==> src/rtl/rgb_gray_pkg.sv <==
// Shared constants for the RGB-to-gray luma stage: fixed-point weights and
// the channel layout of the packed 3*WIDTH pixel word.
package rgb_gray_pkg;
    localparam int COEF_R = 77;
    localparam int COEF_G = 150;
    localparam int COEF_B = 29;
    localparam int ROUND  = 128;
    localparam int SHIFT  = 8;

    // Channel index within data_in, in units of WIDTH bits
    localparam int R_CH = 2;
    localparam int G_CH = 1;
    localparam int B_CH = 0;
endpackage

==> src/rtl/rgb_to_gray_stream_if.sv <==
// Pixel stream bundle between an RGB source and the gray converter.
// The slave side is the converter; the master side feeds it and observes results.
interface rgb_to_gray_stream_if #(
    parameter int WIDTH     = 8,
    parameter int LINE_BITS = 10
);
    logic [3*WIDTH-1:0]   data_in;
    logic                 data_in_done;
    logic [WIDTH-1:0]     data_out;
    logic                 data_out_done;
    logic [LINE_BITS-1:0] col_out;
    logic [LINE_BITS-1:0] row_out;
    logic                 frame_done;

    modport master (
        output data_in, data_in_done,
        input  data_out, data_out_done, col_out, row_out, frame_done
    );

    modport slave (
        input  data_in, data_in_done,
        output data_out, data_out_done, col_out, row_out, frame_done
    );
endinterface

==> src/rtl/raster_position_counter.sv <==
// Column/row raster counter over a ROWS x COLS frame; advances once per pulse
// and wraps to 0/0 after the last pixel with no dead cycle.
module raster_position_counter #(
    parameter int LINE_BITS = 10,
    parameter int ROWS      = 5,
    parameter int COLS      = 6
) (
    input  logic                 clk,
    input  logic                 reset,
    input  logic                 advance,
    output logic [LINE_BITS-1:0] col,
    output logic [LINE_BITS-1:0] row,
    output logic                 last
);
    localparam logic [LINE_BITS-1:0] COL_LAST = LINE_BITS'(COLS - 1);
    localparam logic [LINE_BITS-1:0] ROW_LAST = LINE_BITS'(ROWS - 1);

    always_ff @(posedge clk) begin
        if (reset) begin
            col <= '0;
            row <= '0;
        end else if (advance) begin
            if (col == COL_LAST) begin
                col <= '0;
                row <= (row == ROW_LAST) ? '0 : row + 1'b1;
            end else begin
                col <= col + 1'b1;
            end
        end
    end

    assign last = (col == COL_LAST) && (row == ROW_LAST);
endmodule

==> src/rtl/rgb_to_gray_stream.sv <==
// Three-stage non-stalling RGB -> gray luma pipeline with raster position
// tracking on the output side for the downstream line buffer.
module rgb_to_gray_stream #(
    parameter int WIDTH     = 8,
    parameter int LINE_BITS = 10,
    parameter int ROWS      = 5,
    parameter int COLS      = 6
) (
    input logic                  clk,
    input logic                  reset,
    rgb_to_gray_stream_if.slave  bus
);
    import rgb_gray_pkg::*;

    localparam int STAGES = 3;
    localparam int PW     = 2 * WIDTH;
    localparam int SW     = 2 * WIDTH + 2;
    localparam logic [SW-1:0] GRAY_MAX = SW'((1 << WIDTH) - 1);

    logic [STAGES:1]      vld_pipe;
    logic [WIDTH-1:0]     r, g, b;
    logic [PW-1:0]        prod_r, prod_g, prod_b;
    logic [SW-1:0]        sum;
    logic [SW-1:0]        shifted;
    logic [WIDTH-1:0]     gray_sat;
    logic [LINE_BITS-1:0] col, row;
    logic                 last;

    assign r = bus.data_in[R_CH*WIDTH +: WIDTH];
    assign g = bus.data_in[G_CH*WIDTH +: WIDTH];
    assign b = bus.data_in[B_CH*WIDTH +: WIDTH];

    // Valid bits shift unconditionally: the pipe never stalls, so input gaps reappear verbatim
    always_ff @(posedge clk) begin
        if (reset) vld_pipe <= '0;
        else       vld_pipe <= {vld_pipe[STAGES-1:1], bus.data_in_done};
    end

    always_ff @(posedge clk) begin
        if (reset) begin
            prod_r <= '0;
            prod_g <= '0;
            prod_b <= '0;
            sum    <= '0;
        end else begin
            prod_r <= PW'(r) * PW'(COEF_R);
            prod_g <= PW'(g) * PW'(COEF_G);
            prod_b <= PW'(b) * PW'(COEF_B);
            sum    <= SW'(prod_r) + SW'(prod_g) + SW'(prod_b) + SW'(ROUND);
        end
    end

    // Saturation is dead logic at WIDTH=8 but keeps wider channels safe
    assign shifted  = sum >> SHIFT;
    assign gray_sat = (shifted > GRAY_MAX) ? {WIDTH{1'b1}} : shifted[WIDTH-1:0];

    // Counter holds the position of the next output; it is latched alongside data_out
    raster_position_counter #(
        .LINE_BITS (LINE_BITS),
        .ROWS      (ROWS),
        .COLS      (COLS)
    ) u_pos (
        .clk     (clk),
        .reset   (reset),
        .advance (vld_pipe[STAGES-1]),
        .col     (col),
        .row     (row),
        .last    (last)
    );

    always_ff @(posedge clk) begin
        if (reset) begin
            bus.data_out      <= '0;
            bus.data_out_done <= 1'b0;
            bus.col_out       <= '0;
            bus.row_out       <= '0;
            bus.frame_done    <= 1'b0;
        end else begin
            bus.data_out_done <= vld_pipe[STAGES-1];
            bus.frame_done    <= vld_pipe[STAGES-1] && last;
            if (vld_pipe[STAGES-1]) begin
                bus.data_out <= gray_sat;
                bus.col_out  <= col;
                bus.row_out  <= row;
            end
        end
    end
endmodule

==> src/flat_wrapper.sv <==
// flat-port wrapper written by rule: the top's interface ports become plain ports
module rgb_to_gray_stream_flat import rgb_gray_pkg::*;
#(
    parameter int WIDTH     = 8,
    parameter int LINE_BITS = 10,
    parameter int ROWS      = 5,
    parameter int COLS      = 6
)
  (clk, reset, bus_data_in, bus_data_in_done, bus_data_out, bus_data_out_done, bus_col_out, bus_row_out, bus_frame_done);
  rgb_to_gray_stream_if #(.WIDTH(WIDTH), .LINE_BITS(LINE_BITS)) bus_i ();
  input logic clk;
  input logic reset;
  input wire logic [$bits(bus_i.data_in)-1:0] bus_data_in;
  input wire logic [$bits(bus_i.data_in_done)-1:0] bus_data_in_done;
  output wire logic [$bits(bus_i.data_out)-1:0] bus_data_out;
  output wire logic [$bits(bus_i.data_out_done)-1:0] bus_data_out_done;
  output wire logic [$bits(bus_i.col_out)-1:0] bus_col_out;
  output wire logic [$bits(bus_i.row_out)-1:0] bus_row_out;
  output wire logic [$bits(bus_i.frame_done)-1:0] bus_frame_done;
  assign bus_i.data_in = bus_data_in;
  assign bus_i.data_in_done = bus_data_in_done;
  assign bus_data_out = bus_i.data_out;
  assign bus_data_out_done = bus_i.data_out_done;
  assign bus_col_out = bus_i.col_out;
  assign bus_row_out = bus_i.row_out;
  assign bus_frame_done = bus_i.frame_done;
  rgb_to_gray_stream #(.WIDTH(WIDTH), .LINE_BITS(LINE_BITS), .ROWS(ROWS), .COLS(COLS)) u_core (.clk(clk), .reset(reset), .bus(bus_i));
endmodule
==> config.mk <==
export PLATFORM = ihp-sg13g2
export DESIGN_NAME = rgb_to_gray_stream_flat
export DESIGN_NICKNAME = d
export VERILOG_FILES = /design/src/rtl/rgb_gray_pkg.sv /design/src/rtl/rgb_to_gray_stream_if.sv /design/src/rtl/raster_position_counter.sv /design/src/rtl/rgb_to_gray_stream.sv /design/src/flat_wrapper.sv
export SDC_FILE = /design/constraint.sdc
export NUM_CORES = 1
export LEC_CHECK = 0
export BUFFER_PORTS_ARGS = -buffer_cell sg13g2_buf_4
export CAP_MARGIN = 20
export CORE_UTILIZATION = 35
export CTS_CLUSTER_SIZE = 6
export DETAILED_ROUTE_END_ITERATION = 10
export HOLD_SLACK_MARGIN = 0.12
export PLACE_DENSITY = 0.58
export SLEW_MARGIN = 10
export SYNTH_ARGS = -nofsm -noshare
export SYNTH_HDL_FRONTEND = slang
export SYNTH_HIERARCHICAL = 1
export SYNTH_SLANG_ARGS = --single-unit
==> constraint.sdc <==
create_clock -name clk -period 4.6 [get_ports clk]
set_input_delay 1.38 -clock clk [delete_from_list [all_inputs] [get_ports clk]]
set_output_delay 1.38 -clock clk [all_outputs]
set_load 0.005 [all_outputs]
# == After elaboration in Yosys (flattened, before gate mapping) ==
# Cells that the tools add are included.
# op_classes
addsub,5
multipliers,3
order_cmp,1
eq_ne,2
muxes,3
n_reduce_logical,3
# op_table
operator,n
8-bit by 7-bit multiplier with 15-bit output (second input constant),2
10-bit by 1-bit adder with 10-bit output (second input constant),2
10-bit by 3-bit == test with 1-bit output (second input constant),2
10-bit two-way mux,2
18-bit by 16-bit adder with 18-bit output,1
18-bit by 8-bit adder with 18-bit output (second input constant),1
16-bit by 16-bit adder with 17-bit output,1
8-bit by 5-bit multiplier with 13-bit output (second input constant),1
10-bit by 8-bit greater-than comparator with 1-bit output (second input constant),1
8-bit two-way mux,1
1-bit logical AND,2
2-bit AND reduction,1
# totals
register_bits,118
output_inout_bits,30
elab_cells,32

# == Logic depth before layout (Yosys ltp) ==
# Gate-level depths: netlist of the first run.
# logic_depth
word_depth,3
mapped_depth,13
ltp_nobuf,10

# == By module ==
# Netlist of the first run, hierarchy kept.
# by_module_without_submodules
mod,n_inst,cells_each,area_each_um2
rgb_to_gray_stream,1,1052,13418.5
raster_position_counter,1,126,2151.9

# == Worst setup path before layout of the first run ==
# OpenSTA, ideal clock, no wires.
# synth_path
path_kind,input -> register
from,input bus_data_in[17]
to,register u_core.prod_r[13]
arrival_ns,2.928
t_required_ns,4.471
slack_ns,1.543
stages,12
path_cell_list,buf_1 -> xnor2_1 -> buf_1 -> mux2_1 -> mux2_1 -> o21ai_1 -> nand2_1 -> mux2_1 -> mux2_1 -> o21ai_1 -> mux2_1 -> nor3_1
# synth_via
elab_chain_cells,1
# synth_lines
item,line,text
"start, declared",flat_wrapper.sv:13,input wire logic [$bits(bus_i.data_in)-1:0] bus_data_in;
8-bit by 7-bit multiplier with 15-bit output,rgb_to_gray_stream.sv:46,prod_r <= PW'(r) * PW'(COEF_R);
"end signal, assigned",rgb_to_gray_stream.sv:46,
"end, declared",rgb_to_gray_stream.sv:22,"logic [PW-1:0] prod_r, prod_g, prod_b;"
# No other way between the ends.
# A chain may end at the register's enable or synchronous reset.

# == Worst setup path in the final report of the first run ==
# layout_path
from,input bus_data_in[19]
to,register u_core.prod_r[13]
# The elaborated chain is that of the path after synthesis.

==> flow_summary.ini, run 1 <==
[worst_setup_path]
path_cells = buf_4 > buf_1 > buf_1 > buf_1 > xnor2_1 > a21o_1 > a221oi_1 > mux2_1 > or2_1 > nand3b_1 > o21ai_1 > mux2_1 > nor3_1
crit_fanout = 8
slowest_stage = o21ai_1
crit_path_max_incr_delay_ns = 0.21
arrival_ns = 3.27
cp-end-kind = register
critical_path_class = in -> reg
start_kind = primary input
crit_required_ns = 4.77
crit_path_frequent_cell = buf_1

[finish]
mostFrequentLayoutCells = 145 x nor2_1, 116 x nand2_1, 109 x a21oi_1
fin_area_sq_mm = 0.0178
final_common_cell = nor2_1
num-nets-final = 1378
nFillCells = 2844
n_antenna_cell = 0
drive_gt1_frac = 0.0619
syn_to_final_growth_pct = 14.2

[logic_synthesis]
avgSynthCellArea_sq_um = 13.2
ys_warn_count = 5
ys_seq_area_frac = 0.327
synth_seq_cells = 104
synthTopCellsByArea = dfrbpq_1 33%, xnor2_1 9.4%, nor2_1 6.8%, a21oi_1 6.4%, o21ai_1 6.2%
synthCells = 1178
syn_area_sq_mm = 0.0156
yosysUniqueCellTypes = 37
yosys.area.top_type = dfrbpq_1
netlist.area_leader.share = 0.327

[power]
internal-power_uw = 2180
comb_power_share = 0.252
p_leak_uw = 1.68
p_sw_uw = 720
power_density_mw_per_mm2 = 163
ir_drop_mv = 8.94
clock_power_share = 0.274
pwr-share-seq = 0.475
switching_share = 0.248

[timing]
drv_fanout = 1
period_minus_slack_ns = 3.10
setup_viol = 0
period_share = 0.674
slew_headroom = 0.865
tns_ns = 0
fin_ws_ns = 1.50
hold_viol_final = 0
rsz0062_at_grt = false
tightest_slew_ns = 0.338
fmax_ghz = 0.323
finalClockSkew_ns = 0.00864
timing.hold.ws_ns = 0.261
finalMaxSlewViolations = 0

[placement]
portBuffers = 56
dpl.hpwl_microns = 22300
dp_slack_ns = 1.23
place.gp.congestion = 0.487
dpl-instance-area_sq_mm = 0.0170

[cts]
hold_buffers = 0
cts.clk_slew.worst_paths_ns = 0.03
cts_tree = done
cts_made_buffers = 17
clock_latency_ns = 0.30
clockBufferDepth = 2
root_buffer = buf_8
htreeDepth = 4
cts_sinks = 104
cts_setup_buffers = 0
cts_resized = 0

[global_route]
grt_max_degree = 17
grt_pass1_wl_microns = 46300
grt_overflow_total = 0
antenna_found_initial = 0
first_global_vias = 8093
grt_use_total = 0.0618

[floorplanning]
num_rows = 55
start_util = 0.356
dieArea_sq_mm = 0.0605
io_pins = 57
taps = 0
die_width_microns = 246
die_y_microns = 246
core_sq_mm = 0.0437

[run_status]
outcome = finished with violations
violations = max-fanout violations

[route]
drcViolationCount = 0
vias = 7946
drt_pass1_iterations = 4
wl_per_cell_microns = 20.5
via_per_inst = 5.86
drtIter0Drc = 360
antenna_left = 0
routed_wl_microns = 27800

[min_path]
hold_class = reg -> reg

[job]
max_cap_viol_count = 0
-- worst max-delay path, delay by kind of cell --
kind | cells | cell delay (ns)
xor+xnor | 1 | 0.19
simple gates | 3 | 0.25
compound gates | 3 | 0.52
buf+inv | 4 | 0.58
mux | 2 | 0.36
-- cells in the mapped netlist (all sizes together) --
cell    number
nor2       145
nand2      117
a21oi      109
o21ai      106
dfrbpq     104
xnor2      101
buf         89
nor2b       44
nand2b      42
inv         35
nor3        34
and2        31
a21o        30
a221oi      25
xor2        25
nand3       24
a22oi       22
mux2        21
or2         19
nand4       15
nor4        11
nand3b       9
and4         6
or3          6
and3         3
or4          3
tiehi        2
-- registers in the layout (all words and copies together), names as in the netlist --
register                  count
u_core/prod_g                15
u_core/prod_r                15
u_core/prod_b                13
u_core/bus.col_out           10
u_core/bus.row_out           10
u_core/u_pos/col             10
u_core/u_pos/row             10
u_core/sum                    9
u_core/bus.data_out           8
u_core/vld_pipe               2
u_core/bus.data_out_done      1
u_core/bus.frame_done         1
-- area by class of cell --
cell class / instances / area, sq um / area share
clock inverter: 8 / 43.5 / 0.00245
inverter: 35 / 192 / 0.0108
clock buffer: 17 / 749 / 0.0421
timing repair buffer: 141 / 1430 / 0.0804
sequential: 104 / 5090 / 0.286
multi-input combinational: 948 / 9520 / 0.535
tie: 104 / 755 / 0.0424
-- logic make-up after synthesis --
group                     count (synthesis)  share of synthesized area
AOI/OAI and AO/OA                       292                      0.188
DFF                                     104                      0.327
muxes                                    21                     0.0245
xor gates and xnor gates                126                      0.117
buffers and inverters                   124                     0.0605
and+or+nand+nor                         509                      0.281
other                                     2                   0.000932
-- per-stage QoR --
step           instances  utilization  total power [uW]
5_1_grt             1357        0.407              3050
3_5_place_dp        1332        0.389              2120
6_report            1357        0.407              2900
2_1_floorplan       1280            -              1980
4_1_cts             1357        0.407              2920
3_3_place_gp        1332        0.389              2110
-- worst paths after layout --
| path | startpoint | to | slack, ns | depth (start not counted) |
|---|---|---|---|---|
| worst max register to register | u_core/prod_g[6] | u_core/sum[16] | 2.65 | 10 |
| worst max-delay path | bus_data_in[19] | u_core/prod_r[13] | 1.50 | 13 |
| worst min-delay path | u_core/vld_pipe[1] | u_core/vld_pipe[2] | 0.26 | 1 |
| worst min register to register | u_core/vld_pipe[1] | u_core/vld_pipe[2] | 0.26 | 1 |
-- routing by layer --
layer	routed length (microns)	part of all wire	GRT usage	vias up
Metal1	-	-	-	4317
Metal2	14500	0.52	0.145	3528
Metal3	12800	0.46	0.105	101
Metal4	544	0.020	0.000430	0
Metal5	0	0	0	-
-- power groups by stage --
stage	clock network (uW)	registers [uW]	logic, uW
final	795	1380	731
after global placement	0	1390	719
after floorplan	0	1380	605
after detailed placement	0	1390	725
after CTS	814	1380	728
after global routing	845	1390	821
Note: power is estimated with default switching activity, not from simulation.
==> run 2, diff against run 1 <==
--- a/config.mk
+++ b/config.mk
@@ -11,7 +11,7 @@
 export CTS_CLUSTER_SIZE = 6
 export DETAILED_ROUTE_END_ITERATION = 10
 export HOLD_SLACK_MARGIN = 0.12
-export PLACE_DENSITY = 0.58
+export PLACE_DENSITY = 0.6
 export SLEW_MARGIN = 10
 export SYNTH_ARGS = -nofsm -noshare
 export SYNTH_HDL_FRONTEND = slang
==> constraint.sdc (replaced) <==
create_clock -name clk -period 2.8 [get_ports clk]
set_input_delay 0.84 -clock clk [delete_from_list [all_inputs] [get_ports clk]]
set_output_delay 0.84 -clock clk [all_outputs]
set_load 0.005 [all_outputs]
==> run 2 against run 1 <==
Net effect: the flow still finishes with violations (max-fanout violations); via count is 0.18% higher; register-to-register slack lost 1.8 ns; critical path depth down 1; critical endpoint is now u_core/prod_r[11]; highest routed layer unchanged.
==> flow_summary.ini, run 2 (same netlist as run 1, synthesis figures left out) <==
[power]
clock_power_share = 0.272
power_uw = 4780
internal-power_uw = 3590
comb_power_share = 0.254
power_density_mw_per_mm2 = 267
p_sw_uw = 1190
ir_drop_mv = 4.25
switching_share = 0.248
pwr-share-seq = 0.474
p_leak_uw = 1.68

[cts]
cts_made_buffers = 17
cts_sinks = 104
cts.clk_slew.worst_paths_ns = 0.03
htreeDepth = 4
clock_latency_ns = 0.30
cts_resized = 0
clockBufferDepth = 2
hold_buffers = 0
cts_setup_buffers = 0
cts_tree = done
root_buffer = buf_8

[timing]
fin_ws_ns = 0.482
tns_ns = 0
fmax_ghz = 0.431
rsz0062_at_grt = false
hold_viol_final = 0
period_share = 0.828
finalClockSkew_ns = 0.00389
finalMaxSlewViolations = 0
tightest_slew_ns = 0.313
setup_viol = 0
slew_headroom = 0.875
period_minus_slack_ns = 2.32
drv_fanout = 1

[worst_setup_path]
crit_path_max_incr_delay_ns = 0.22
worstSetupStartpoint = bus_data_in[19]
reg2regPathDepth = 10
critical_path_class = in -> reg
crit_fanout = 8
arrival_ns = 2.50
slowest_stage = nor2b_1
path_cells = buf_4 > buf_1 > nor2b_1 > nor3_1 > a221oi_1 > o21ai_1 > a221oi_1 > o21ai_1 > a21oi_1 > a21oi_1 > or4_1 > nand3_1
cp_top_family = compound AO/OA/AOI/OAI gates
worstReg2RegStart = u_core/prod_g[6]
cp-end-kind = register
cp.depth = 12
start_kind = primary input
crit_required_ns = 2.98
crit_buf_inv = 2

[finish]
num-nets-final = 1393
final_common_cell = nor2_1
mostFrequentLayoutCells = 145 x nor2_1, 116 x nand2_1, 109 x a21oi_1
largestRegisters = u_core/prod_g x15, u_core/prod_r x15, u_core/prod_b x13
final_core_util = 0.410
n_antenna_cell = 0
syn_to_final_growth_pct = 15.0
drive_gt1_frac = 0.0641
nFillCells = 2824
fin_area_sq_mm = 0.0179

[floorplanning]
num_rows = 55
core_sq_mm = 0.0437
start_util = 0.356
die_width_microns = 246
io_pins = 57
taps = 0
dieArea_sq_mm = 0.0605
die_y_microns = 246

[route]
vias = 7960
via_per_inst = 5.80
drtIter0Drc = 367
wl_per_cell_microns = 20.3
drcViolationCount = 0
routed_wl_microns = 27900
antenna_left = 0
drt_pass1_iterations = 4

[global_route]
antenna_found_initial = 0
grt_use_total = 0.0614
grt_pass1_wl_microns = 46100
grt_max_degree = 17
grt_overflow_total = 0
first_global_vias = 8008

[run_status]
violations = max-fanout violations
outcome = finished with violations

[placement]
dpl.hpwl_microns = 22300
place.gp.congestion = 0.481
portBuffers = 56
dp_slack_ns = 0.195
dpl-instance-area_sq_mm = 0.0171

[min_path]
worstHoldPathCells = 1
hold_class = reg -> reg
hold_start = u_core/vld_pipe[1]

[job]
max_cap_viol_count = 0
==> run 2: changes by cell type in the layout (fill, tap and decap cells not counted), sizes merged <==
cell	delta
buf	+15
==> run 2: final timing paths <==
check	end	slack [ns]
worst max-delay path	u_core/prod_r[11]	0.48
worst min register to register	u_core/vld_pipe[2]	0.26
worst min-delay path	u_core/vld_pipe[2]	0.26
worst max register to register	u_core/sum[11]	0.85
==> run 2: worst register-to-register path: stages, from the launching register on <==
cell and delay (ns):
dfrbpq_1 0.20, xnor2_1 0.11, xnor2_1 0.16, nor4_1 0.18
a22oi_1 0.10, a221oi_1 0.32, o21ai_1 0.19, a221oi_1 0.21
a221oi_1 0.13, and3_1 0.12, nor3_1 0.09
==> run 2: final cells by class <==
| class | instances | area, sq um | share of cell area |
|---|---|---|---|
| Tie cell | 104 | 755 | 0.0422 |
| Multi-Input combinational cell | 948 | 9520 | 0.532 |
| Inverter | 35 | 192 | 0.0107 |
| Clock inverter | 8 | 43.5 | 0.00243 |
| Clock buffer | 17 | 749 | 0.0419 |
| Timing Repair Buffer | 156 | 1550 | 0.0864 |
| Sequential cell | 104 | 5090 | 0.285 |
==> run 2: per-layer routing <==
layer   up-vias  routed length, microns  track usage
Metal3      111                   12800        0.101
Metal1     4347                       -            -
Metal5        -                       0            0
Metal4        0                     548     0.000287
Metal2     3502                   14500        0.149
==> run 2: per-stage QoR <==
step,cells,hold slack (ns)
6_report,1372,0.261
5_1_grt,1372,0.282
4_1_cts,1372,0.273
3_5_place_dp,1347,0.255
3_3_place_gp,1347,0.249
2_1_floorplan,1280,0.246
==> run 2: power groups by stage <==
| stage | registers [uW] | clock network [uW] | logic [uW] |
|---|---|---|---|
| 5_1_grt | 2280 | 1380 | 1370 |
| 3_5_place_dp | 2290 | 0 | 1200 |
| 3_3_place_gp | 2280 | 0 | 1190 |
| 4_1_cts | 2270 | 1330 | 1210 |
| 2_1_floorplan | 2260 | 0 | 994 |
| 6_report | 2270 | 1300 | 1220 |
==> run 3, diff against run 2 <==
--- a/config.mk
+++ b/config.mk
@@ -11,7 +11,7 @@
 export CTS_CLUSTER_SIZE = 6
 export DETAILED_ROUTE_END_ITERATION = 10
 export HOLD_SLACK_MARGIN = 0.12
-export PLACE_DENSITY = 0.6
+export PLACE_DENSITY = 0.58
 export SLEW_MARGIN = 10
 export SYNTH_ARGS = -nofsm -noshare
 export SYNTH_HDL_FRONTEND = slang
==> constraint.sdc (replaced) <==
create_clock -name clk -period 2.2 [get_ports clk]
set_input_delay 0.66 -clock clk [delete_from_list [all_inputs] [get_ports clk]]
set_output_delay 0.66 -clock clk [all_outputs]
set_load 0.005 [all_outputs]
==> run 3 against run 2 <==
Net effect: the run still ends with max-fanout violations unresolved; register-to-register slack worse by 0.58 ns; global-route usage up 0.30 points; count of clock-buffer cells in the layout stayed put; sequential share of layout area shrank 1.7 points; final area up 6.4%; cell count is 9.1% higher; critical path depth is the same; combinational power grew 37%; utilization increased by 2.6 points.
==> flow_summary.ini, run 3 (same netlist as run 1, synthesis figures left out) <==
[cts]
clockBufferDepth = 2
hold_buffers = 0
cts.clk_slew.worst_paths_ns = 0.03
cts_resized = 0
cts_setup_buffers = 0
cts_sinks = 104
root_buffer = buf_8
htreeDepth = 4
cts_tree = done
clock_latency_ns = 0.30
cts_made_buffers = 17

[timing]
fmax_ghz = 0.501
finalMaxSlewViolations = 0
drv_fanout = 1
slew_headroom = 0.875
tns_ns = 0
period_share = 0.908
period_minus_slack_ns = 2.00
rsz0062_at_grt = false
fin_ws_ns = 0.203
finalClockSkew_ns = 0.00859
tightest_slew_ns = 0.312
setup_viol = 0
hold_viol_final = 0

[worst_setup_path]
cp-end-kind = register
worstSetupStartpoint = bus_data_in[21]
worstReg2RegStart = u_core/prod_g[6]
reg2regPathDepth = 10
arrival_ns = 2.17
r2r_end = u_core/sum[11]
start_kind = primary input
crit_fanout = 6
critical_path_class = in -> reg
crit_required_ns = 2.38
r2r_slack_ns = 0.27

[floorplanning]
die_y_microns = 246
die_width_microns = 246
core_sq_mm = 0.0437
taps = 0
dieArea_sq_mm = 0.0605
num_rows = 55
io_pins = 57
start_util = 0.356

[finish]
largestRegisters = u_core/prod_g x15, u_core/prod_r x15, u_core/prod_b x13
final_common_cell = buf_1
syn_to_final_growth_pct = 22.3
drive_gt1_frac = 0.0828
n_antenna_cell = 0
mostFrequentLayoutCells = 188 x buf_1, 144 x nor2_1, 115 x nand2_1
num-nets-final = 1518

[placement]
dp_slack_ns = -0.0841
portBuffers = 56
dpl.hpwl_microns = 23600
place.gp.congestion = 0.479

[route]
dr_wl_metal4_microns = 385
drcViolationCount = 0
route.metal3.wl_microns = 13600
drt_pass1_iterations = 5
routed_wl_microns = 29200
wl_metal2_microns = 15300
top_layer_used = Metal4
antenna_left = 0
vias = 8435
wl_per_cell_microns = 19.5
drtIter0Drc = 321
via_per_inst = 5.63

[min_path]
hold_class = reg -> reg
hold_start = u_core/vld_pipe[1]
worstHoldPathCells = 1
whs_endpoint = u_core/vld_pipe[2]

[global_route]
grt_overflow_total = 0
grt_pass1_wl_microns = 48300
first_global_vias = 8404
antenna_found_initial = 0
grt_max_degree = 17
grt_use_total = 0.0644

[job]
max_cap_viol_count = 0

[run_status]
violations = max-fanout violations
outcome = finished with violations

[power]
p_leak_uw = 1.63
power_density_mw_per_mm2 = 326
ir_drop_mv = 4.02
## run 3: cell count changes in the layout (fill, tap and decap cells not counted), sizes merged
cell,previous run,this run
buf,173,298
## run 3: layout make-up
class / instances / area (sq um)
Clock buffer: 17 / 749
Clock inverter: 8 / 43.5
Fill cell: 2745 / 24700
Inverter: 35 / 192
Multi-Input combinational cell: 948 / 9530
Sequential cell: 104 / 5090
Tie cell: 104 / 755
Timing Repair Buffer: 281 / 2680
## run 3: metal layers
layer	up-vias	GRT usage
Metal5	-	0
Metal4	0	0
Metal3	89	0.108
Metal2	3740	0.154
Metal1	4606	-
## run 3: through the flow
stage	hold slack, ns	utilization	cells	instance area (sq um)	power, uW
finish	0.262	0.436	1497	19000	6210
global route	0.287	0.436	1497	19000	6540
CTS	0.264	0.436	1497	19000	6260
detailed placement	0.253	0.418	1472	18300	4560
global placement	0.249	0.418	1472	18300	4550
floorplan	0.246	-	1280	16300	4140
## run 3: power breakdown
group / internal (uW) / switching, uW / total (uW)
Combinational: 761 / 906 / 1670
Clock: 1100 / 561 / 1660
Sequential: 2800 / 79.3 / 2880
Total: 4660 / 1550 / 6210
## run 3: worst max-delay path by stage
stage                   endpoint  slack, ns  depth (start not counted)
3_5_place_dp   u_core/prod_r[11]      -0.08                         12
5_1_grt           u_core/sum[11]       0.01                         10
6_report       u_core/prod_r[11]       0.20                         12
3_3_place_gp   u_core/prod_r[11]      -0.02                         12
2_1_floorplan  u_core/prod_r[13]     -0.004                         11
4_1_cts        u_core/prod_r[11]       0.23                         12
## run 3: critical path: stages
cell      delay (ns)
buf_4           0.07
buf_2           0.10
nor2b_1         0.18
nor3_1          0.08
a221oi_1        0.18
o21ai_1         0.12
a221oi_1        0.23
o21ai_1         0.10
a21oi_1         0.11
a21oi_1         0.13
or4_1           0.18
nand3_1         0.04
